`src/rtl/cpu_pkg.sv`:
```
// Shared CPU definitions: flag positions, branch condition codes and the
// condition evaluator used by the fetch predictor (and later by EX).
package cpu_pkg;

  // Bit positions inside the {Z,V,N} flag vector.
  localparam int FLAG_Z = 2;
  localparam int FLAG_V = 1;
  localparam int FLAG_N = 0;

  typedef enum logic [2:0] {
    CCC_NE = 3'b000,  // Z=0
    CCC_EQ = 3'b001,  // Z=1
    CCC_GT = 3'b010,  // Z=0 and N=0
    CCC_LT = 3'b011,  // N=1
    CCC_GE = 3'b100,  // Z=1 or (Z=0 and N=0)
    CCC_LE = 3'b101,  // Z=1 or N=1
    CCC_VS = 3'b110,  // V=1
    CCC_AL = 3'b111   // always
  } ccc_e;

  function automatic logic cond_eval(input logic [2:0] ccc, input logic [2:0] flags);
    logic z, v, n, ok;
    z  = flags[FLAG_Z];
    v  = flags[FLAG_V];
    n  = flags[FLAG_N];
    ok = 1'b1;
    case (ccc)
      CCC_NE:  ok = ~z;
      CCC_EQ:  ok = z;
      CCC_GT:  ok = ~z & ~n;
      CCC_LT:  ok = n;
      CCC_GE:  ok = z | (~z & ~n);
      CCC_LE:  ok = z | n;
      CCC_VS:  ok = v;
      default: ok = 1'b1;
    endcase
    return ok;
  endfunction

endpackage

```
`src/rtl/btb_dm.sv`:
```
// Direct-mapped branch target buffer with 2-bit saturating counters.
// One combinational read port (fetch) and one write port (EX resolve).
// PC bit 0 is always zero for halfword-aligned code, so ports start at bit 1.
module btb_dm #(
  parameter int PC_W        = 16,
  parameter int BTB_ENTRIES = 8
) (
  input  logic            clk,
  input  logic            rst_n,
  // read port
  input  logic [PC_W-1:1] rd_pc_i,
  output logic            rd_taken_o,
  output logic [PC_W-1:0] rd_target_o,
  // write port
  input  logic            wr_en_i,
  input  logic [PC_W-1:1] wr_pc_i,
  input  logic            wr_taken_i,
  input  logic [PC_W-1:0] wr_target_i
);

  localparam int IDX   = $clog2(BTB_ENTRIES);
  localparam int TAG_W = PC_W - 1 - IDX;

  logic [BTB_ENTRIES-1:0]            valid_q;
  logic [BTB_ENTRIES-1:0][1:0]       ctr_q;
  logic [BTB_ENTRIES-1:0][TAG_W-1:0] tag_q;
  logic [BTB_ENTRIES-1:0][PC_W-1:0]  target_q;

  logic [IDX-1:0]   rd_idx, wr_idx;
  logic [TAG_W-1:0] rd_tag, wr_tag;
  logic             rd_hit, wr_hit;
  logic [1:0]       ctr_d;

  assign rd_idx = rd_pc_i[IDX:1];
  assign rd_tag = rd_pc_i[PC_W-1:IDX+1];
  assign wr_idx = wr_pc_i[IDX:1];
  assign wr_tag = wr_pc_i[PC_W-1:IDX+1];

  // Read sees the pre-edge contents, so a same-cycle update is invisible here.
  assign rd_hit      = valid_q[rd_idx] & (tag_q[rd_idx] == rd_tag);
  assign rd_taken_o  = rd_hit & ctr_q[rd_idx][1];
  assign rd_target_o = target_q[rd_idx];

  assign wr_hit = valid_q[wr_idx] & (tag_q[wr_idx] == wr_tag);

  // Saturating counter step for a hitting update.
  always_comb begin
    ctr_d = ctr_q[wr_idx];
    if (wr_taken_i) begin
      if (ctr_q[wr_idx] != 2'b11) ctr_d = ctr_q[wr_idx] + 2'b01;
    end else begin
      if (ctr_q[wr_idx] != 2'b00) ctr_d = ctr_q[wr_idx] - 2'b01;
    end
  end

  // Valid bits and counters: cleared asynchronously, allocated on taken miss.
  always_ff @(posedge clk or negedge rst_n) begin
    if (!rst_n) begin
      for (int i = 0; i < BTB_ENTRIES; i++) begin
        valid_q[i] <= 1'b0;
        ctr_q[i]   <= 2'b01;
      end
    end else if (wr_en_i) begin
      if (wr_hit) begin
        ctr_q[wr_idx] <= ctr_d;
      end else if (wr_taken_i) begin
        valid_q[wr_idx] <= 1'b1;
        ctr_q[wr_idx]   <= 2'b10;
      end
    end
  end

  // Tag/target payload: only meaningful under valid, so no reset needed.
  // A taken resolve writes both on hit (tag unchanged) and on allocation.
  always_ff @(posedge clk) begin
    if (wr_en_i && wr_taken_i) begin
      tag_q[wr_idx]    <= wr_tag;
      target_q[wr_idx] <= wr_target_i;
    end
  end

endmodule

```
`src/rtl/pc_predict_unit.sv`:
```
// Fetch-stage next-PC generator: fetch PC register, BTB-based prediction,
// branch resolution from EX and redirect/flush on misprediction.
module pc_predict_unit
  import cpu_pkg::*;
#(
  parameter int              PC_W        = 16,
  parameter int              BTB_ENTRIES = 8,
  parameter logic [PC_W-1:0] RESET_PC    = '0
) (
  input  logic            clk,
  input  logic            rst_n,
  input  logic            stall,
  input  logic            ex_valid,
  input  logic            ex_branch,
  input  logic            ex_branch_reg,
  input  logic [2:0]      ex_ccc,
  input  logic [2:0]      ex_flags,
  input  logic [8:0]      ex_imm,
  input  logic [PC_W-1:0] ex_pc,
  input  logic [PC_W-1:0] ex_rs,
  input  logic            ex_pred_taken,
  input  logic [PC_W-1:0] ex_pred_target,
  output logic [PC_W-1:0] pc,
  output logic            pred_taken,
  output logic [PC_W-1:0] pred_target,
  output logic            flush
);

  logic [PC_W-1:0] pc_q, pc_d;
  logic [PC_W-1:0] pc_plus2, ex_pc_plus2, imm_sext, br_target, actual_next;
  logic [PC_W-1:0] btb_target;
  logic            btb_taken;
  logic            resolve, taken, mispredict;

  // ---- EX-side resolution ----
  assign resolve     = ex_valid & ex_branch;
  assign taken       = resolve & cond_eval(ex_ccc, ex_flags);
  assign ex_pc_plus2 = ex_pc + PC_W'(2);
  // Word offset: shift to bytes, then sign-extend from bit 9.
  assign imm_sext    = PC_W'($signed({ex_imm, 1'b0}));
  assign br_target   = ex_branch_reg ? ex_rs : (ex_pc_plus2 + imm_sext);
  assign actual_next = taken ? br_target : ex_pc_plus2;
  assign mispredict  = resolve &
                       ((taken != ex_pred_taken) |
                        (taken & (br_target != ex_pred_target)));

  // ---- Fetch-side prediction ----
  assign pc_plus2 = pc_q + PC_W'(2);

  btb_dm #(
    .PC_W       (PC_W),
    .BTB_ENTRIES(BTB_ENTRIES)
  ) u_btb (
    .clk        (clk),
    .rst_n      (rst_n),
    .rd_pc_i    (pc_q[PC_W-1:1]),
    .rd_taken_o (btb_taken),
    .rd_target_o(btb_target),
    .wr_en_i    (resolve),
    .wr_pc_i    (ex_pc[PC_W-1:1]),
    .wr_taken_i (taken),
    .wr_target_i(br_target)
  );

  assign pc          = pc_q;
  assign pred_taken  = btb_taken;
  assign pred_target = btb_taken ? btb_target : pc_plus2;
  assign flush       = mispredict;

  // Next fetch PC: redirect beats stall, stall beats prediction.
  always_comb begin
    pc_d = pred_target;
    if (mispredict)  pc_d = actual_next;
    else if (stall)  pc_d = pc_q;
  end

  // Fetch PC register.
  always_ff @(posedge clk or negedge rst_n) begin
    if (!rst_n) pc_q <= RESET_PC;
    else        pc_q <= pc_d;
  end

endmodule

```
`config.mk`:
```
export PLATFORM = asap7
export DESIGN_NAME = pc_predict_unit
export DESIGN_NICKNAME = d
export VERILOG_FILES = /design/src/rtl/cpu_pkg.sv /design/src/rtl/btb_dm.sv /design/src/rtl/pc_predict_unit.sv
export SDC_FILE = /design/constraint.sdc
export NUM_CORES = 1
export LEC_CHECK = 0
export ABC_AREA = 0
export ABC_CLOCK_PERIOD_IN_PS = 1120
export BUFFER_PORTS_ARGS = -buffer_cell BUFx2_ASAP7_75t_R
export CAP_MARGIN = 30
export CORE_UTILIZATION = 56
export CORNER = WC
export CTS_CLUSTER_DIAMETER = 50
export DETAILED_ROUTE_END_ITERATION = 8
export PLACE_DENSITY = 0.76
export SKIP_LAST_GASP = 1
export SYNTH_ARGS = -nofsm -noshare
export SYNTH_HDL_FRONTEND = slang
export SYNTH_SLANG_ARGS = --single-unit
```
`constraint.sdc`:
```
# times in ps, capacitances in fF
create_clock -name clk -period 1120 [get_ports clk]
set_input_delay 112 -clock clk [delete_from_list [all_inputs] [get_ports clk]]
set_output_delay 112 -clock clk [all_outputs]
set_load 5 [all_outputs]
```
`asap7_excerpts/config.mk`:
```
# Excerpt of asap7/config.mk
# The design's config.mk overrides what is set with ?=.
export DONT_USE_CELLS          = *x1p*_ASAP7* *xp*_ASAP7*
export DONT_USE_CELLS          += SDF* ICG*
export PLACE_DENSITY ?= 0.60
export MIN_ROUTING_LAYER       ?= M2
export MIN_CLK_ROUTING_LAYER   ?= M4
export MAX_ROUTING_LAYER       ?= M7
```
`asap7_excerpts/tech.lef`:
```
# Excerpt of asap7/lef/asap7_tech_1x_201209.lef
LAYER M1
  TYPE ROUTING ;
  DIRECTION VERTICAL ;
  PITCH 0.036 ;
  WIDTH 0.018 ;
END M1
LAYER M2
  TYPE ROUTING ;
  DIRECTION HORIZONTAL ;
  WIDTH 0.018 ;
  PITCH 0.045 0.036 ;
END M2
LAYER M3
  TYPE ROUTING ;
  DIRECTION VERTICAL ;
  PITCH 0.036 ;
  WIDTH 0.018 ;
END M3
LAYER M4
  TYPE ROUTING ;
  DIRECTION HORIZONTAL ;
  PITCH 0.048 ;
  WIDTH 0.024 ;
END M4
LAYER M5
  TYPE ROUTING ;
  DIRECTION VERTICAL ;
  PITCH 0.048 ;
  WIDTH 0.024 ;
END M5
LAYER M6
  TYPE ROUTING ;
  DIRECTION HORIZONTAL ;
  PITCH 0.064 ;
  WIDTH 0.032 ;
END M6
LAYER M7
  TYPE ROUTING ;
  DIRECTION VERTICAL ;
  PITCH 0.064 ;
  WIDTH 0.032 ;
  TYPE ROUTING ;
  DIRECTION VERTICAL ;
END M7
# Excerpt of asap7/lef/asap7sc7p5t_28_R_1x_220121a.lef
SITE asap7sc7p5t
  CLASS CORE ;
  SIZE 0.054 BY 0.270 ;
END asap7sc7p5t
```
`asap7_excerpts/setRC.tcl`:
```
# Excerpt of asap7/setRC.tcl
# kohm/um and fF/um, for estimates until the routed wires are extracted.
set_layer_rc -layer M2 -resistance 4.62311E-02 -capacitance 1.84542E-01
set_layer_rc -layer M3 -resistance 3.63251E-02 -capacitance 1.53955E-01
set_layer_rc -layer M4 -resistance 2.03083E-02 -capacitance 1.89434E-01
set_layer_rc -layer M5 -resistance 1.93005E-02 -capacitance 1.71593E-01
set_layer_rc -layer M6 -resistance 1.18619E-02 -capacitance 1.76146E-01
set_layer_rc -layer M7 -resistance 1.25311E-02 -capacitance 1.47030E-01
set_wire_rc -signal -resistance 3.23151E-02 -capacitance 1.73323E-01
set_wire_rc -clock -resistance 5.13971E-02 -capacitance 1.44549E-01
```
`asap7_excerpts/cells.lib`:
```
/* Parts of the Liberty data used for synthesis and timing (excerpt, values as in the source). It
   holds, for a selection of cell families, the type with the most instances after synthesis of run
   1. It also covers part of the worst setup path after layout of run 1. Some of that path's arcs
   have their delay table, in full. Where several tables fit an arc's edges, the slowest sets its
   delay; tables that set no delay on this path are left out. Further tables are examples, with
   their first few index points only. All files have the units and conditions of the first.
   Everything else is left out. */
/* asap7/lib/NLDM/asap7sc7p5t_AO_RVT_SS_nldm_211120.lib.gz */
library (asap7sc7p5t_AO_RVT_SS_nldm_211120) {
  delay_model : table_lookup;
  capacitive_load_unit (1,ff);
  leakage_power_unit : "1pW";
  time_unit : "1ps";
  voltage_unit : "1V";
  input_threshold_pct_fall : 50;
  input_threshold_pct_rise : 50;
  nom_temperature : 100;
  nom_voltage : 0.63;
  output_threshold_pct_fall : 50;
  output_threshold_pct_rise : 50;
  slew_lower_threshold_pct_fall : 10;
  slew_lower_threshold_pct_rise : 10;
  slew_upper_threshold_pct_fall : 90;
  slew_upper_threshold_pct_rise : 90;
  operating_conditions (PVT_0P63V_100C) {
    process : 1;
    temperature : 100;
    voltage : 0.63;
  }
  cell (AO21x1_ASAP7_75t_R) {
    area : 0.08748;
    leakage_power () {
      value : 1595.57;
    }
    pin (Y) {
      direction : output;
      function : "(A1 * A2) + (B)";
      max_capacitance : 46.08;
    }
    pin (A1) {
      direction : input;
      capacitance : 0.514506;
      rise_capacitance : 0.514506;
      fall_capacitance : 0.50706;
    }
    pin (A2) {
      direction : input;
      capacitance : 0.528252;
      rise_capacitance : 0.528014;
      fall_capacitance : 0.528252;
    }
    pin (B) {
      direction : input;
      capacitance : 0.529141;
      rise_capacitance : 0.525341;
      fall_capacitance : 0.529141;
    }
  }
}
/* asap7/lib/NLDM/asap7sc7p5t_INVBUF_RVT_SS_nldm_220122.lib.gz */
library (asap7sc7p5t_INVBUF_RVT_SS_nldm_211120) {
  cell (BUFx2_ASAP7_75t_R) {
    area : 0.0729;
    leakage_power () {
      value : 1885.9;
    }
    pin (Y) {
      direction : output;
      function : "A";
      max_capacitance : 92.16;
    }
    pin (A) {
      direction : input;
      capacitance : 0.5065;
      rise_capacitance : 0.5065;
      fall_capacitance : 0.506375;
    }
  }
}
/* asap7/lib/NLDM/asap7sc7p5t_OA_RVT_SS_nldm_211120.lib.gz */
library (asap7sc7p5t_OA_RVT_SS_nldm_211120) {
  lu_table_template (delay_template_7x7_x1) {
    variable_1 : input_net_transition;
    variable_2 : total_output_net_capacitance;
  }
  cell (OA211x2_ASAP7_75t_R) {
    area : 0.11664;
    pin (Y) {
      direction : output;
      function : "(A1 * B * C) + (A2 * B * C)";
      max_capacitance : 92.16;
      timing () {
        related_pin : "B";
        timing_sense : positive_unate;
        timing_type : combinational;
        when : "(A1 * A2 * C)";
        cell_fall (delay_template_7x7_x1) {
          index_1 ("5, 10, 20, 40, 80, 160, 320");
          index_2 ("1.44, 2.88, 5.76, 11.52, 23.04, 46.08, 92.16");
          values ( \
            "52.6754, 58.8834, 68.6641, 84.8274, 114.046, 170.411, 282.341", \
            "54.3689, 60.5942, 70.3764, 86.6268, 115.854, 172.225, 284.156", \
            "57.5715, 63.7942, 73.5612, 89.8033, 119.07, 175.448, 287.356", \
            "64.5959, 70.8144, 80.6286, 96.8584, 126.142, 182.533, 294.458", \
            "79.7972, 85.8514, 95.6142, 111.83, 141.093, 197.478, 309.389", \
            "105.545, 112.206, 122.343, 138.857, 168.102, 224.511, 336.308", \
            "141.372, 148.87, 160.256, 177.742, 207.79, 264.297, 376.009" \
          );
        }
      }
    }
    pin (A1) {
      direction : input;
      capacitance : 0.452518;
      rise_capacitance : 0.450054;
      fall_capacitance : 0.452518;
    }
    pin (A2) {
      direction : input;
      capacitance : 0.481403;
      rise_capacitance : 0.481403;
      fall_capacitance : 0.480953;
    }
    pin (B) {
      direction : input;
      capacitance : 0.364942;
      rise_capacitance : 0.364942;
      fall_capacitance : 0.359935;
    }
    pin (C) {
      direction : input;
      capacitance : 0.375156;
      rise_capacitance : 0.375156;
      fall_capacitance : 0.368269;
    }
  }
  cell (OA21x2_ASAP7_75t_R) {
    area : 0.10206;
    leakage_power () {
      value : 2495.68;
    }
    pin (Y) {
      direction : output;
      function : "(A1 * B) + (A2 * B)";
      max_capacitance : 92.16;
    }
    pin (A1) {
      direction : input;
      capacitance : 0.513005;
      rise_capacitance : 0.508331;
      fall_capacitance : 0.513005;
    }
    pin (A2) {
      direction : input;
      capacitance : 0.542924;
      rise_capacitance : 0.542924;
      fall_capacitance : 0.542145;
    }
    pin (B) {
      direction : input;
      capacitance : 0.531608;
      rise_capacitance : 0.531608;
      fall_capacitance : 0.525547;
    }
  }
}
/* asap7/lib/NLDM/asap7sc7p5t_SEQ_RVT_SS_nldm_220123.lib */
library (asap7sc7p5t_SEQ_RVT_SS_nldm_220123) {
  lu_table_template (delay_template_7x7) {
    variable_1 : input_net_transition;
    variable_2 : total_output_net_capacitance;
  }
  power_lut_template (passive_power_template_7x1) {
    variable_1 : input_transition_time;
  }
  cell (DFFASRHQNx1_ASAP7_75t_R) {
    area : 0.37908;
    pin (QN) {
      direction : output;
      function : "IQN";
      max_capacitance : 46.08;
      timing () {
        related_pin : "CLK";
        timing_sense : non_unate;
        timing_type : rising_edge;
        cell_rise (delay_template_7x7) {
          index_1 ("5, 10, 20, 40, 80, 160, 320");
          index_2 ("0.72, 1.44, 2.88, 5.76, 11.52, 23.04, 46.08");
          values ( \
            "75.4111, 83.5419, 97.0244, 119.339, 158.132, 232.379, 380.235", \
            "77.2531, 85.3986, 98.8772, 121.191, 159.987, 234.236, 382.081", \
            "80.9714, 89.1247, 102.605, 124.919, 163.711, 237.961, 385.814", \
            "87.9139, 96.0466, 109.524, 131.846, 170.7, 245.036, 392.446", \
            "98.813, 106.946, 120.426, 142.748, 181.592, 255.913, 403.476", \
            "114.235, 122.371, 135.837, 158.144, 196.988, 271.286, 418.959", \
            "135.732, 143.872, 157.338, 179.663, 218.5, 292.651, 440.443" \
          );
        }
      }
    }
    pin (CLK) {
      direction : input;
      capacitance : 0.433982;
      rise_capacitance : 0.433982;
      fall_capacitance : 0.433396;
    }
    pin (D) {
      direction : input;
      capacitance : 0.527811;
      rise_capacitance : 0.527811;
      fall_capacitance : 0.521693;
    }
    pin (RESETN) {
      direction : input;
      capacitance : 0.704025;
      rise_capacitance : 0.704025;
      fall_capacitance : 0.701066;
    }
    pin (SETN) {
      direction : input;
      capacitance : 1.02641;
      rise_capacitance : 1.02641;
      fall_capacitance : 1.0259;
    }
    ff (IQN,IQNN) {
      clear : "!SETN";
      clocked_on : "CLK";
      next_state : "!D";
      preset : "!RESETN";
    }
  }
  cell (DFFHQNx1_ASAP7_75t_R) {
    area : 0.2916;
    leakage_power () {
      value : 3148.24;
    }
    pin (QN) {
      direction : output;
      function : "IQN";
      max_capacitance : 46.08;
    }
    pin (CLK) {
      direction : input;
      capacitance : 0.446638;
      rise_capacitance : 0.446567;
      fall_capacitance : 0.446638;
      internal_power () {
        when : "(!D * !QN)";
        fall_power (passive_power_template_7x1) {
          index_1 ("5, 10, 20");
          values ( \
            "0.451302, 0.449199, 0.445102" \
          );
        }
      }
    }
    pin (D) {
      direction : input;
      capacitance : 0.524726;
      rise_capacitance : 0.524726;
      fall_capacitance : 0.518657;
    }
    ff (IQN,IQNN) {
      clocked_on : "CLK";
      next_state : "!D";
    }
  }
}
/* asap7/lib/NLDM/asap7sc7p5t_SIMPLE_RVT_SS_nldm_211120.lib.gz */
library (asap7sc7p5t_SIMPLE_RVT_SS_nldm_211120) {
  lu_table_template (delay_template_7x7_x1) {
    variable_1 : input_net_transition;
    variable_2 : total_output_net_capacitance;
  }
  cell (NAND2x1_ASAP7_75t_R) {
    area : 0.08748;
    leakage_power () {
      value : 1019.9;
    }
    pin (Y) {
      direction : output;
      function : "(!A) + (!B)";
      max_capacitance : 46.08;
    }
    pin (A) {
      direction : input;
      capacitance : 0.924899;
      rise_capacitance : 0.924899;
      fall_capacitance : 0.89242;
    }
    pin (B) {
      direction : input;
      capacitance : 0.924444;
      rise_capacitance : 0.924352;
      fall_capacitance : 0.924444;
    }
  }
  cell (OR5x1_ASAP7_75t_R) {
    area : 0.11664;
    pin (Y) {
      direction : output;
      function : "(A) + (B) + (C) + (D) + (E)";
      max_capacitance : 46.08;
      timing () {
        related_pin : "E";
        timing_sense : positive_unate;
        timing_type : combinational;
        cell_fall (delay_template_7x7_x1) {
          index_1 ("5, 10, 20, 40, 80, 160, 320");
          index_2 ("0.72, 1.44, 2.88, 5.76, 11.52, 23.04, 46.08");
          values ( \
            "70.6392, 77.7301, 88.9244, 106.953, 137.914, 195.008, 306.718", \
            "71.802, 78.8959, 90.0949, 108.141, 139.049, 196.184, 307.888", \
            "73.7134, 80.7947, 91.9709, 110.042, 140.961, 198.074, 309.776", \
            "76.7967, 83.8743, 95.0801, 113.129, 144.065, 201.161, 312.884", \
            "81.9727, 89.0235, 100.183, 118.266, 149.24, 206.321, 318.036", \
            "88.1221, 95.5176, 107.078, 125.597, 156.849, 214.146, 325.878", \
            "95.083, 102.879, 114.881, 134.086, 166.15, 224.027, 336.241" \
          );
        }
      }
    }
    pin (A) {
      direction : input;
      capacitance : 0.483058;
      rise_capacitance : 0.483058;
      fall_capacitance : 0.480976;
    }
    pin (B) {
      direction : input;
      capacitance : 0.434739;
      rise_capacitance : 0.428503;
      fall_capacitance : 0.434739;
    }
    pin (C) {
      direction : input;
      capacitance : 0.433194;
      rise_capacitance : 0.425076;
      fall_capacitance : 0.433194;
    }
    pin (D) {
      direction : input;
      capacitance : 0.434474;
      rise_capacitance : 0.424912;
      fall_capacitance : 0.434474;
    }
    pin (E) {
      direction : input;
      capacitance : 0.47167;
      rise_capacitance : 0.461119;
      fall_capacitance : 0.47167;
    }
  }
}
```
Use of the excerpt's cells after synthesis of run 1
{"cell_type": "AO21x1", "n": 260, "area_um2": 22.745}
{"cell_type": "NAND2x1", "n": 239, "area_um2": 20.908}
{"cell_type": "DFFHQNx1", "n": 224, "area_um2": 65.318}
{"cell_type": "OA21x2", "n": 178, "area_um2": 18.167}
{"cell_type": "BUFx2", "n": 161, "area_um2": 11.737}
{"cell_type": "OA211x2", "n": 111, "area_um2": 12.947}
{"cell_type": "DFFASRHQNx1", "n": 40, "area_um2": 15.163}
{"cell_type": "OR5x1", "n": 9, "area_um2": 1.050}
{"cell_type": "other types (48)", "n": 822, "area_um2": 82.639}
{"cell_type": "total", "n": 2044, "area_um2": 250.674}

Worst setup path after layout of run 1, arc by arc
Loads are pin plus wire capacitance. Wire resistance can move a delay away from a plain table lookup.
{"block": "layout_launch", "kind": "flip-flop to output port", "launch_clock_arrival_ps": 146.1}
{"cell_type": "DFFASRHQNx1", "arc": "CLK->QN", "edges": "rise->rise", "input_wire_delay_ps": 0.0, "in_slew_ps": 21.8, "fanout": 3, "load_cap_fF": 3.76, "arc_delay_ps": 109.7}
{"cell_type": "BUFx6f", "arc": "A->Y", "edges": "rise->rise", "input_wire_delay_ps": 0.8, "in_slew_ps": 76.2, "fanout": 69, "load_cap_fF": 57.90, "arc_delay_ps": 96.1}
{"cell_type": "NAND2x1", "arc": "A->Y", "edges": "rise->fall", "input_wire_delay_ps": 10.3, "in_slew_ps": 159.9, "fanout": 1, "load_cap_fF": 0.55, "arc_delay_ps": 27.0}
{"cell_type": "OA211x2", "arc": "B->Y", "edges": "fall->fall", "input_wire_delay_ps": 0.0, "in_slew_ps": 28.3, "fanout": 1, "load_cap_fF": 0.73, "arc_delay_ps": 57.4}
{"cell_type": "OR3x1", "arc": "C->Y", "edges": "fall->fall", "input_wire_delay_ps": 0.1, "in_slew_ps": 23.9, "fanout": 2, "load_cap_fF": 1.70, "arc_delay_ps": 54.0}
{"cell_type": "AND3x1", "arc": "B->Y", "edges": "fall->fall", "input_wire_delay_ps": 0.2, "in_slew_ps": 30.8, "fanout": 1, "load_cap_fF": 0.63, "arc_delay_ps": 29.6}
{"cell_type": "OR4x1", "arc": "D->Y", "edges": "fall->fall", "input_wire_delay_ps": 0.0, "in_slew_ps": 14.5, "fanout": 1, "load_cap_fF": 1.23, "arc_delay_ps": 63.1}
{"cell_type": "OR5x1", "arc": "E->Y", "edges": "fall->fall", "input_wire_delay_ps": 0.2, "in_slew_ps": 27.7, "fanout": 1, "load_cap_fF": 0.81, "arc_delay_ps": 75.8}
{"cell_type": "OR5x1", "arc": "A->Y", "edges": "fall->fall", "input_wire_delay_ps": 0.1, "in_slew_ps": 26.6, "fanout": 1, "load_cap_fF": 0.74, "arc_delay_ps": 62.4}
{"cell_type": "BUFx3", "arc": "A->Y", "edges": "fall->fall", "input_wire_delay_ps": 0.1, "in_slew_ps": 25.8, "fanout": 29, "load_cap_fF": 29.33, "arc_delay_ps": 73.8}
{"cell_type": "AOI211x1", "arc": "C->Y", "edges": "fall->rise", "input_wire_delay_ps": 10.9, "in_slew_ps": 119.9, "fanout": 1, "load_cap_fF": 1.93, "arc_delay_ps": 54.8}
{"cell_type": "AO21x1", "arc": "B->Y", "edges": "rise->rise", "input_wire_delay_ps": 0.4, "in_slew_ps": 77.2, "fanout": 2, "load_cap_fF": 2.99, "arc_delay_ps": 53.1}
{"cell_type": "BUFx2", "arc": "A->Y", "edges": "rise->rise", "input_wire_delay_ps": 0.8, "in_slew_ps": 51.9, "fanout": 1, "load_cap_fF": 5.17, "arc_delay_ps": 52.6}
{"block": "layout_path_end", "arrival_time_ps": 979.9, "required_ps": 1008.0, "slack_ps": 28.1}

==> impl_metrics.toml, run 1 <==
[run_status]
status = "finished, final reports clean"

[global_routing]
grt_max_degree = 74
grt_pass1_wl_um = 9720
grt_usage = 0.144
grt.overflow.total = 0
grt_pass1_vias = 17100

[critical_path]
cp.arrival_ps = 980
reg2reg_to = "pc[10]"
reg2reg_slack_ps = 239
crit_required_ps = 1008
worstSetupPathType = "reg -> out"
reg2reg_depth = 13
cp_max_fo = 69
crit_path_end_kind = "output port"
startpoint_type = "flip-flop"
rr_startpoint = "pc[2]"

[detailed_routing]
dr.pass1.iters = 6
antenna_left = 0
vias = 19500
wl_m3_um = 3170
wire_per_inst_um = 2.84
drtIter0Drc = 597
dr.max_layer_used = "M6"
wirelength_m2_um = 2160
via_per_inst = 8.54
m4_length_um = 932
drcViolationCount = 0
routed_wl_um = 6490

[clock_network]
post-cts-setup-buffers = 0
numCtsBuffers = 36
cts_tree = "built"
clkSinkCount = 264
clk_latency_ps = 147
htreeDepth = 2
clock_path_buffers = 3
cts.clk_slew.worst_paths_ps = 22
cts-root-buf = "BUFx4"

[synthesis]
yosysSeqAreaShare = 0.321
ys_ff_latch = 264
synth_flop_cell = "DFFHQNx1"
async_flop_share = 0.152
synth_cell_types = 56
synth_area_per_cell_um2 = 0.123
syn_area_um2 = 251
synthCells = 2044
ys_warn_count = 1

[pwr]
vdd.ir_drop.worst_v = 0.00144
power.leakage_nw = 2900
powerDensity_nw_per_um2 = 3460

[finish]
register_area_um2 = 80.5
antenna_cells = 0
multi_input_area_um2 = 149
layout_commonest_cell = "AO21x1"
final_core_util = 0.595
syn_to_final_growth_pct = 5.47
fin_nets = 2172
n_fill_cell = 2329
layout_common_cells = "AO21x1 (260), NAND2x1 (238), DFFHQNx1 (224), OA21x2 (178), BUFx2 (158)"
drive_gt1_frac = 0.382

[die]
die_x_um = 23.2
core_area_um2 = 445
num_rows = 78
pin_count = 104
start_util = 0.564
die_h_um = 23.2
die_area_um2 = 536

[sta]
slew_headroom = 0.258
fin_skew_ps = 13.8
period_needed_ps = 1092
fmax_mhz = 916
grt_setup_unrepaired = "no"
drv_slew = 0
final.period_utilization = 0.975
finalHoldViolations = 0
setup-tns-final_ps = 0
finalSetupViolCount = 0
tightest_slew_ps = 237

[placed_design]
hpwl_um = 4400
globalplace.congestion = 0.600
port_buffers = 103

[flow_run]
drv_cap = 0

[min_path]
hp-class = "in -> async"
==> metal layers <==
metal / track usage / vias to the layer above
M1: - / 7057
M2: 0.333 / 10600
M3: 0.295 / 1622
M4: 0.0387 / 184
M5: 0.0345 / 2
M6: 0 / 0
M7: 0 / -
==> Yosys cell counts, types with 5 or more instances <==
| cell | count | area share |
|---|---|---|
| AND2x2 | 141 | 0.049 |
| AND3x1 | 52 | 0.018 |
| AND4x1 | 15 | 0.0061 |
| AO21x1 | 260 | 0.091 |
| AO221x1 | 23 | 0.013 |
| AO31x2 | 5 | 0.0047 |
| AOI211x1 | 21 | 0.015 |
| AOI21x1 | 23 | 0.011 |
| BUFx2 | 161 | 0.047 |
| BUFx3 | 12 | 0.0042 |
| BUFx6f | 7 | 0.0041 |
| DFFASRHQNx1 | 40 | 0.060 |
| DFFHQNx1 | 224 | 0.26 |
| INVx1 | 154 | 0.027 |
| NAND2x1 | 239 | 0.083 |
| NAND3x1 | 6 | 0.0038 |
| NOR2x1 | 80 | 0.028 |
| OA211x2 | 111 | 0.052 |
| OA21x2 | 178 | 0.072 |
| OA222x2 | 10 | 0.0070 |
| OA22x2 | 5 | 0.0029 |
| OAI21x1 | 33 | 0.015 |
| OAI22x1 | 8 | 0.0047 |
| OR2x2 | 47 | 0.016 |
| OR3x1 | 52 | 0.018 |
| OR4x1 | 11 | 0.0045 |
| OR5x1 | 9 | 0.0042 |
| XNOR2x1 | 5 | 0.0035 |
| XNOR2x2 | 56 | 0.036 |
| XOR2x2 | 5 | 0.0032 |
==> worst max-delay path by stage <==
stage	from	endpoint	slack, ps	cells past startpoint
6_report	pc[2]	pred_target[10]	28	12
5_1_grt	pc[2]	pred_target[10]	3	12
4_1_cts	pc[2]	pred_target[10]	16	12
3_5_place_dp	ex_pc[1]	flush	42	18
3_3_place_gp	ex_pc[1]	flush	53	14
2_1_floorplan	ex_pc[2]	flush	4	20
==> per-stage QoR <==
stage          instances  instance area [um2]  hold slack (ps)  total power [W]  setup slack (ps)
5_1_grt             2283                  264             9.20         0.000940              2.85
3_5_place_dp        2217                  255             81.6         0.000715              42.3
4_1_cts             2283                  264             13.8         0.000910              16.0
2_1_floorplan       2083                  253             69.2         0.000669              3.95
6_report            2283                  264             13.3         0.000914              28.1
3_3_place_gp        2217                  255             81.4         0.000712              53.3
==> repair_timing <==
action                     CTS  global route
hold buffers                 1             0
gates resized for setup      0             1
setup endpoints to repair    0             2
hold endpoints to repair     8             0
==> registers in the layout (all words and copies together), names as in the netlist <==
name / count
pc: 16
u_btb.ctr_q: 16
u_btb.tag_q: 96
u_btb.target_q: 128
u_btb.valid_q: 8
==> worst max-delay path, cell delays in order (launching register included) <==
cell         delay, ps
DFFASRHQNx1        110
BUFx6f              96
NAND2x1             27
OA211x2             57
OR3x1               54
AND3x1              30
OR4x1               63
OR5x1               76
OR5x1               62
BUFx3               74
AOI211x1            55
AO21x1              53
BUFx2               53
==> power by group <==
group	switching (W)	total, W	internal (W)
Clock	0.0000834	0.000200	0.000117
Sequential	0.0000420	0.000356	0.000313
Combinational	0.000166	0.000358	0.000190
==> kinds of logic after synthesis <==
logic type / count (synthesis) / share of synthesized area
other: 1 / 0.000174
buffers and inverters: 338 / 0.0840
adder cells (fa/ha/maj): 3 / 0.00215
AO/OA/AOI/OAI: 702 / 0.305
XOR/XNOR: 69 / 0.0446
flip-flops: 264 / 0.321
AND/OR/NAND/NOR: 667 / 0.243
==> final cells by class <==
class | count | share of cell area
clock buffers | 62 | 0.0342
clock inverters | 3 | 0.000937
inverters | 156 | 0.0262
multi-input cells | 1441 | 0.564
flip-flops and latches | 264 | 0.304
well taps | 156 | 0.0172
tie cells | 40 | 0.00662
repair buffers | 161 | 0.0463
No activity file was read; power rests on OpenSTA's default activity.
==> run 2: changes to the inputs <==
--- a/config.mk
+++ b/config.mk
@@ -8,12 +8,13 @@
 export ABC_AREA = 0
 export ABC_CLOCK_PERIOD_IN_PS = 1120
 export BUFFER_PORTS_ARGS = -buffer_cell BUFx2_ASAP7_75t_R
-export CAP_MARGIN = 30
+export CAP_MARGIN = 25
 export CORE_UTILIZATION = 56
 export CORNER = WC
 export CTS_CLUSTER_DIAMETER = 50
 export DETAILED_ROUTE_END_ITERATION = 8
 export PLACE_DENSITY = 0.76
+export RECOVER_POWER = 100
 export SKIP_LAST_GASP = 1
 export SYNTH_ARGS = -nofsm -noshare
 export SYNTH_HDL_FRONTEND = slang
==> run 2 against run 1 <==
Net effect: the flow now finishes with violations (max-slew violations); die area is the same; sequential share of layout area grew 0.071 points; clock power is essentially flat; first-iteration DRC count shrank 1.0%; total power is essentially flat; critical path depth grew 2; largest cell class unchanged; cell count is the same; register-to-register slack is essentially flat; clock skew grew 0.14 ps; global-route usage is the same; core utilization shrank 0.14 points.
==> impl_metrics.toml, run 2 (synthesized netlist as in run 1, its figures left out) <==
[run_status]
status = "complete, but fails checks"
violations = "max-slew violations"

[die]
die_h_um = 23.2
start_util = 0.564
die_x_um = 23.2
pin_count = 104
core_area_um2 = 445
die_area_um2 = 536
num_rows = 78

[critical_path]
reg2reg_slack_ps = 239
cp_max_fo = 25
cp.arrival_ps = 984
crit_path_end_kind = "output port"
crit_required_ps = 1008
worstSetupPathType = "in -> out"
startpoint_type = "primary input"

[detailed_routing]
via_per_inst = 8.52
drtIter0Drc = 591
drcViolationCount = 0
wire_per_inst_um = 2.84
dr.pass1.iters = 4
antenna_left = 0
routed_wl_um = 6490
vias = 19500

[sta]
grt_setup_unrepaired = "no"
holdWs_ps = 14.0
slew_headroom = -0.393
tightest_slew_ps = 446
setup-tns-final_ps = 0
fmax_mhz = 912
finalHoldViolations = 0
finalSetupViolCount = 0
drv_slew = 45
fin_skew_ps = 13.9
period_needed_ps = 1096
final.period_utilization = 0.979

[clock_network]
htreeDepth = 2
clkSinkCount = 264
cts-root-buf = "BUFx4"
post-cts-setup-buffers = 0
cts.clk_slew.worst_paths_ps = 22
cts_tree = "built"
clock_path_buffers = 3
numCtsBuffers = 36
clk_latency_ps = 147

[global_routing]
grt_usage = 0.144
grt.overflow.total = 0
grt_max_degree = 74
grt_pass1_wl_um = 9720
grt_pass1_vias = 17100

[finish]
layout_common_cells = "AO21x1 (260), NAND2x1 (238), DFFHQNx1 (224), OA21x2 (178), BUFx2 (164)"
reg.largest.list = "u_btb.target_q (128), u_btb.tag_q (96)"
n_fill_cell = 2331
layout_commonest_cell = "AO21x1"
instances_no_fill = 2283
fin_nets = 2172
antenna_cells = 0
regMostFlops = "u_btb.target_q"
largest_register_ffs = 128
syn_to_final_growth_pct = 5.23
drive_gt1_frac = 0.378
stdcell_area_um2 = 264

[min_path]
hp-class = "in -> async"

[pwr]
pwr-share-seq = 0.389
p_int_w = 0.000620
clkPwrFrac = 0.219
pwr-share-comb = 0.392
powerDensity_nw_per_um2 = 3460
power.leakage_nw = 2890
p_switching_w = 0.000291
vdd.ir_drop.worst_v = 0.00144
swShare = 0.318

[flow_run]
drv_cap = 0

[placed_design]
port_buffers = 103
numPlacedInstances = 2217
placed_area_um2 = 255
hpwl_um = 4400
globalplace.congestion = 0.600
run 2: changes by cell type in the layout (fill, tap and decap cells not counted), moves of 2 or more:
| cell | change |
|---|---|
| BUFx3 | -4 |
| INVx1 | +4 |
| INVx2 | -4 |
| BUFx2 | +6 |
| BUFx5 | -2 |
run 2: final timing paths:
check | to | from | cells after the start
max | flush | ex_pc[1] | 14
max in group asynchronous | pc[15] | rst_n | 3
min reg2reg | u_btb.ctr_q[4] | u_btb.ctr_q[4] | 1
max reg2reg | pc[0] | pc[1] | 12
min | u_btb.ctr_q[3] | rst_n | 2
min in group clk | u_btb.tag_q[35] | ex_pc[15] | 2
run 2: critical path, cell delays in order:
cell and delay, ps:
BUFx2 31, BUFx2 100, AND5x2 117, AND5x1 96, XNOR2x2 74, XNOR2x1 38, OA21x2 38, OR5x1 79
OA211x2 67, XOR2x1 42, AND5x2 38, AO21x2 53, INVx3 38, BUFx2 53
run 2: power by group through the flow:
| stage | Combinational [W] | Clock (W) | Sequential, W |
|---|---|---|---|
| 5_1_grt | 0.000372 | 0.000209 | 0.000359 |
| 3_3_place_gp | 0.000351 | 0 | 0.000361 |
| 4_1_cts | 0.000355 | 0.000200 | 0.000355 |
| 6_report | 0.000358 | 0.000200 | 0.000356 |
| 2_1_floorplan | 0.000314 | 0 | 0.000355 |
| 3_5_place_dp | 0.000353 | 0 | 0.000362 |
run 2: layout make-up:
class / count / area (um2) / area share
flip-flops and latches: 264 / 80.5 / 0.305
multi-input cells: 1441 / 149 / 0.564
tie cells: 40 / 1.75 / 0.00663
clock buffers: 62 / 9.04 / 0.0343
repair buffers: 161 / 12.1 / 0.0459
clock inverters: 3 / 0.248 / 0.000940
well taps: 156 / 4.55 / 0.0172
inverters: 156 / 6.85 / 0.0260
run 2: per-layer routing:
layer,global-route usage,wire length (um),up-vias
M7,0,0,-
M4,0.0387,934,174
M5,0.0345,225,4
M6,0,5,0
M1,-,-,7058
M2,0.333,2160,10600
M3,0.295,3160,1593
run 2: stage by stage:
step | util | setup WS [ps] | power (W)
after floorplan | - | 3.95 | 0.000669
after global placement | 0.573 | 53.3 | 0.000712
after detailed placement | 0.573 | 42.3 | 0.000715
after CTS | 0.595 | 16.0 | 0.000910
after global routing | 0.593 | 3.97 | 0.000940
final | 0.593 | 23.6 | 0.000914
run 2: timing repair:
| action | in CTS | in global routing |
|---|---|---|
| hold endpoints to repair | 8 | 0 |
| hold buffers | 1 | 0 |
| endpoints found under the setup margin | 0 | 2 |
| resized for setup | 0 | 1 |
==> run 3: changes to the inputs <==
--- a/config.mk
+++ b/config.mk
@@ -6,14 +6,14 @@
 export NUM_CORES = 1
 export LEC_CHECK = 0
 export ABC_AREA = 0
-export ABC_CLOCK_PERIOD_IN_PS = 1120
+export ABC_CLOCK_PERIOD_IN_PS = 1123
 export BUFFER_PORTS_ARGS = -buffer_cell BUFx2_ASAP7_75t_R
 export CAP_MARGIN = 25
-export CORE_UTILIZATION = 56
+export CORE_UTILIZATION = 60
 export CORNER = WC
 export CTS_CLUSTER_DIAMETER = 50
 export DETAILED_ROUTE_END_ITERATION = 8
-export PLACE_DENSITY = 0.76
+export PLACE_DENSITY = 0.77
 export RECOVER_POWER = 100
 export SKIP_LAST_GASP = 1
 export SYNTH_ARGS = -nofsm -noshare
==> constraint.sdc (replaced) <==
# times in ps, capacitances in fF
create_clock -name clk -period 1123 [get_ports clk]
set_input_delay 112.3 -clock clk [delete_from_list [all_inputs] [get_ports clk]]
set_output_delay 112.3 -clock clk [all_outputs]
set_load 5 [all_outputs]
==> run 3 against run 2 <==
Net effect: the run still ends with max-slew violations unresolved; clock skew fell by 1.7 ps; hold slack got worse by 6.5 ps; largest power group unchanged; via count fell by 0.92%.
==> impl_metrics.toml, run 3 (synthesized netlist as in run 1, its figures left out) <==
[run_status]
status = "complete, but fails checks"
violations = "max-slew violations"

[global_routing]
grt_pass1_vias = 17100
grt_usage = 0.149
grt.overflow.total = 0
grt_max_degree = 63
grt_pass1_wl_um = 9500

[pwr]
power.leakage_nw = 2890
vdd.ir_drop.worst_v = 0.00158
powerDensity_nw_per_um2 = 3410

[finish]
syn_to_final_growth_pct = 5.27
stdcell_area_um2 = 264
n_fill_cell = 2245
layout_common_cells = "AO21x1 (260), NAND2x1 (238), DFFHQNx1 (224), OA21x2 (178), BUFx2 (169)"
largest_register_ffs = 128
reg.largest.list = "u_btb.target_q (128), u_btb.tag_q (96)"
regMostFlops = "u_btb.target_q"
fin_nets = 2177
instances_no_fill = 2279
layout_commonest_cell = "AO21x1"
drive_gt1_frac = 0.380
antenna_cells = 0

[critical_path]
worstSetupPathType = "reg -> out"
cp_max_fo = 40
crit_path_top_delay_cell = "DFFASRHQNx1"
cp_num_buf_inv = 3
crit_required_ps = 1011
crit_chain = "BUFx3 -> NAND2x1 -> OA211x2 -> OA21x2 -> AO21x1 -> XNOR2x2 -> OR5x1 -> OR5x1 -> BUFx3 -> AOI211x1 -> AO21x1 -> BUFx2"
crit_path_end_kind = "output port"
startpoint_type = "flip-flop"
cp.arrival_ps = 999
critPathTopFamily = "compound AO/OA/AOI/OAI gates"
cpPeakStageDelay_ps = 150

[sta]
tightest_slew_ps = 455
grt_setup_unrepaired = "no"
period_needed_ps = 1111
final.period_utilization = 0.990
setup-tns-final_ps = 0
fmax_mhz = 900
slew_headroom = -0.421
finalHoldViolations = 0
finalSetupViolCount = 0
drv_slew = 30
fin_skew_ps = 12.2

[detailed_routing]
routed_wl_um = 6360
via_per_inst = 8.46
vias = 19300
wl_m3_um = 3120
wire_per_inst_um = 2.79
wirelength_m2_um = 2130
m4_length_um = 946
antenna_left = 0
drcViolationCount = 0
dr.pass1.iters = 4
drtIter0Drc = 501

[placed_design]
numPlacedInstances = 2214
placed_area_um2 = 255
globalplace.congestion = 0.608
hpwl_um = 4330
port_buffers = 103

[clock_network]
cts.clk_slew.worst_paths_ps = 22
clk_latency_ps = 145
clock_path_buffers = 3
cts-root-buf = "BUFx4"
cts_tree = "built"
numCtsBuffers = 35
htreeDepth = 2
clkSinkCount = 264

[die]
core_area_um2 = 413
num_rows = 75
die_x_um = 22.4
start_util = 0.606
die_h_um = 22.4
die_area_um2 = 504
pin_count = 104

[flow_run]
drv_cap = 0

[min_path]
hp-class = "in -> async"
run 3: final timing paths:
check	cells after the start	slack, ps	startpoint	to
max in group asynchronous	3	892	rst_n	u_btb.ctr_q[14]
hold / removal	2	8	rst_n	pc[7]
setup / recovery	12	12	pc[1]	pred_target[6]
setup reg to reg	13	221	pc[1]	pc[6]
hold reg to reg	1	82	u_btb.ctr_q[4]	u_btb.ctr_q[4]
min in group clk	2	34	ex_pc[15]	u_btb.tag_q[83]
run 3: per-layer routing:
metal  vias up  track usage  part of all wire
M1        7063            -                 -
M2       10400        0.348              0.34
M3        1641        0.309              0.49
M4         159       0.0395              0.15
M5           0       0.0300             0.026
M6           0            0                 0
M7           -            0                 0
run 3: final cells by class:
cell class | count | area [um2] | share of cell area
clock buffers | 57 | 8.22 | 0.0312
clock inverters | 4 | 0.539 | 0.00204
inverters | 156 | 6.91 | 0.0262
multi-input cells | 1441 | 149 | 0.565
flip-flops and latches | 264 | 80.5 | 0.305
well taps | 150 | 4.37 | 0.0166
tie cells | 40 | 1.75 | 0.00663
repair buffers | 167 | 12.5 | 0.0475
run 3: worst reg2reg max path, stage by stage (launching register included):
cell and delay [ps]:
DFFASRHQNx1 150, BUFx3 119, NAND2x1 31, OA211x2 57, OA21x2 38, AO21x1 37
XNOR2x2 41, OR5x1 71, OR5x1 62, BUFx3 73, AOI211x1 70, AO21x1 54
OA21x2 41, OA21x2 32
run 3: power breakdown:
part / total (W) / internal, W / leakage (nW) / switching (W)
clock: 0.000188 / 0.000106 / 153 / 0.0000815
combinational: 0.000358 / 0.000191 / 1930 / 0.000165
sequential: 0.000355 / 0.000312 / 808 / 0.0000424
total: 0.000901 / 0.000609 / 2890 / 0.000289
run 3: what timing repair did:
item,4_1_cts,5_1_grt
endpoints found under the hold margin,16,0
hold buffers,1,0
setup buffers,0,3
endpoints found under the setup margin,0,16
gates resized for setup,0,2
run 3: through the flow:
step / hold slack (ps) / setup slack (ps) / power [W] / utilization
4_1_cts: 5.14 / 2.02 / 0.000896 / 0.638
3_5_place_dp: 84.0 / 32.0 / 0.000713 / 0.617
3_3_place_gp: 81.9 / 43.7 / 0.000709 / 0.617
5_1_grt: 5.56 / 0.445 / 0.000925 / 0.638
2_1_floorplan: 69.5 / 1.22 / 0.000667 / -
6_report: 7.50 / 11.7 / 0.000901 / 0.638
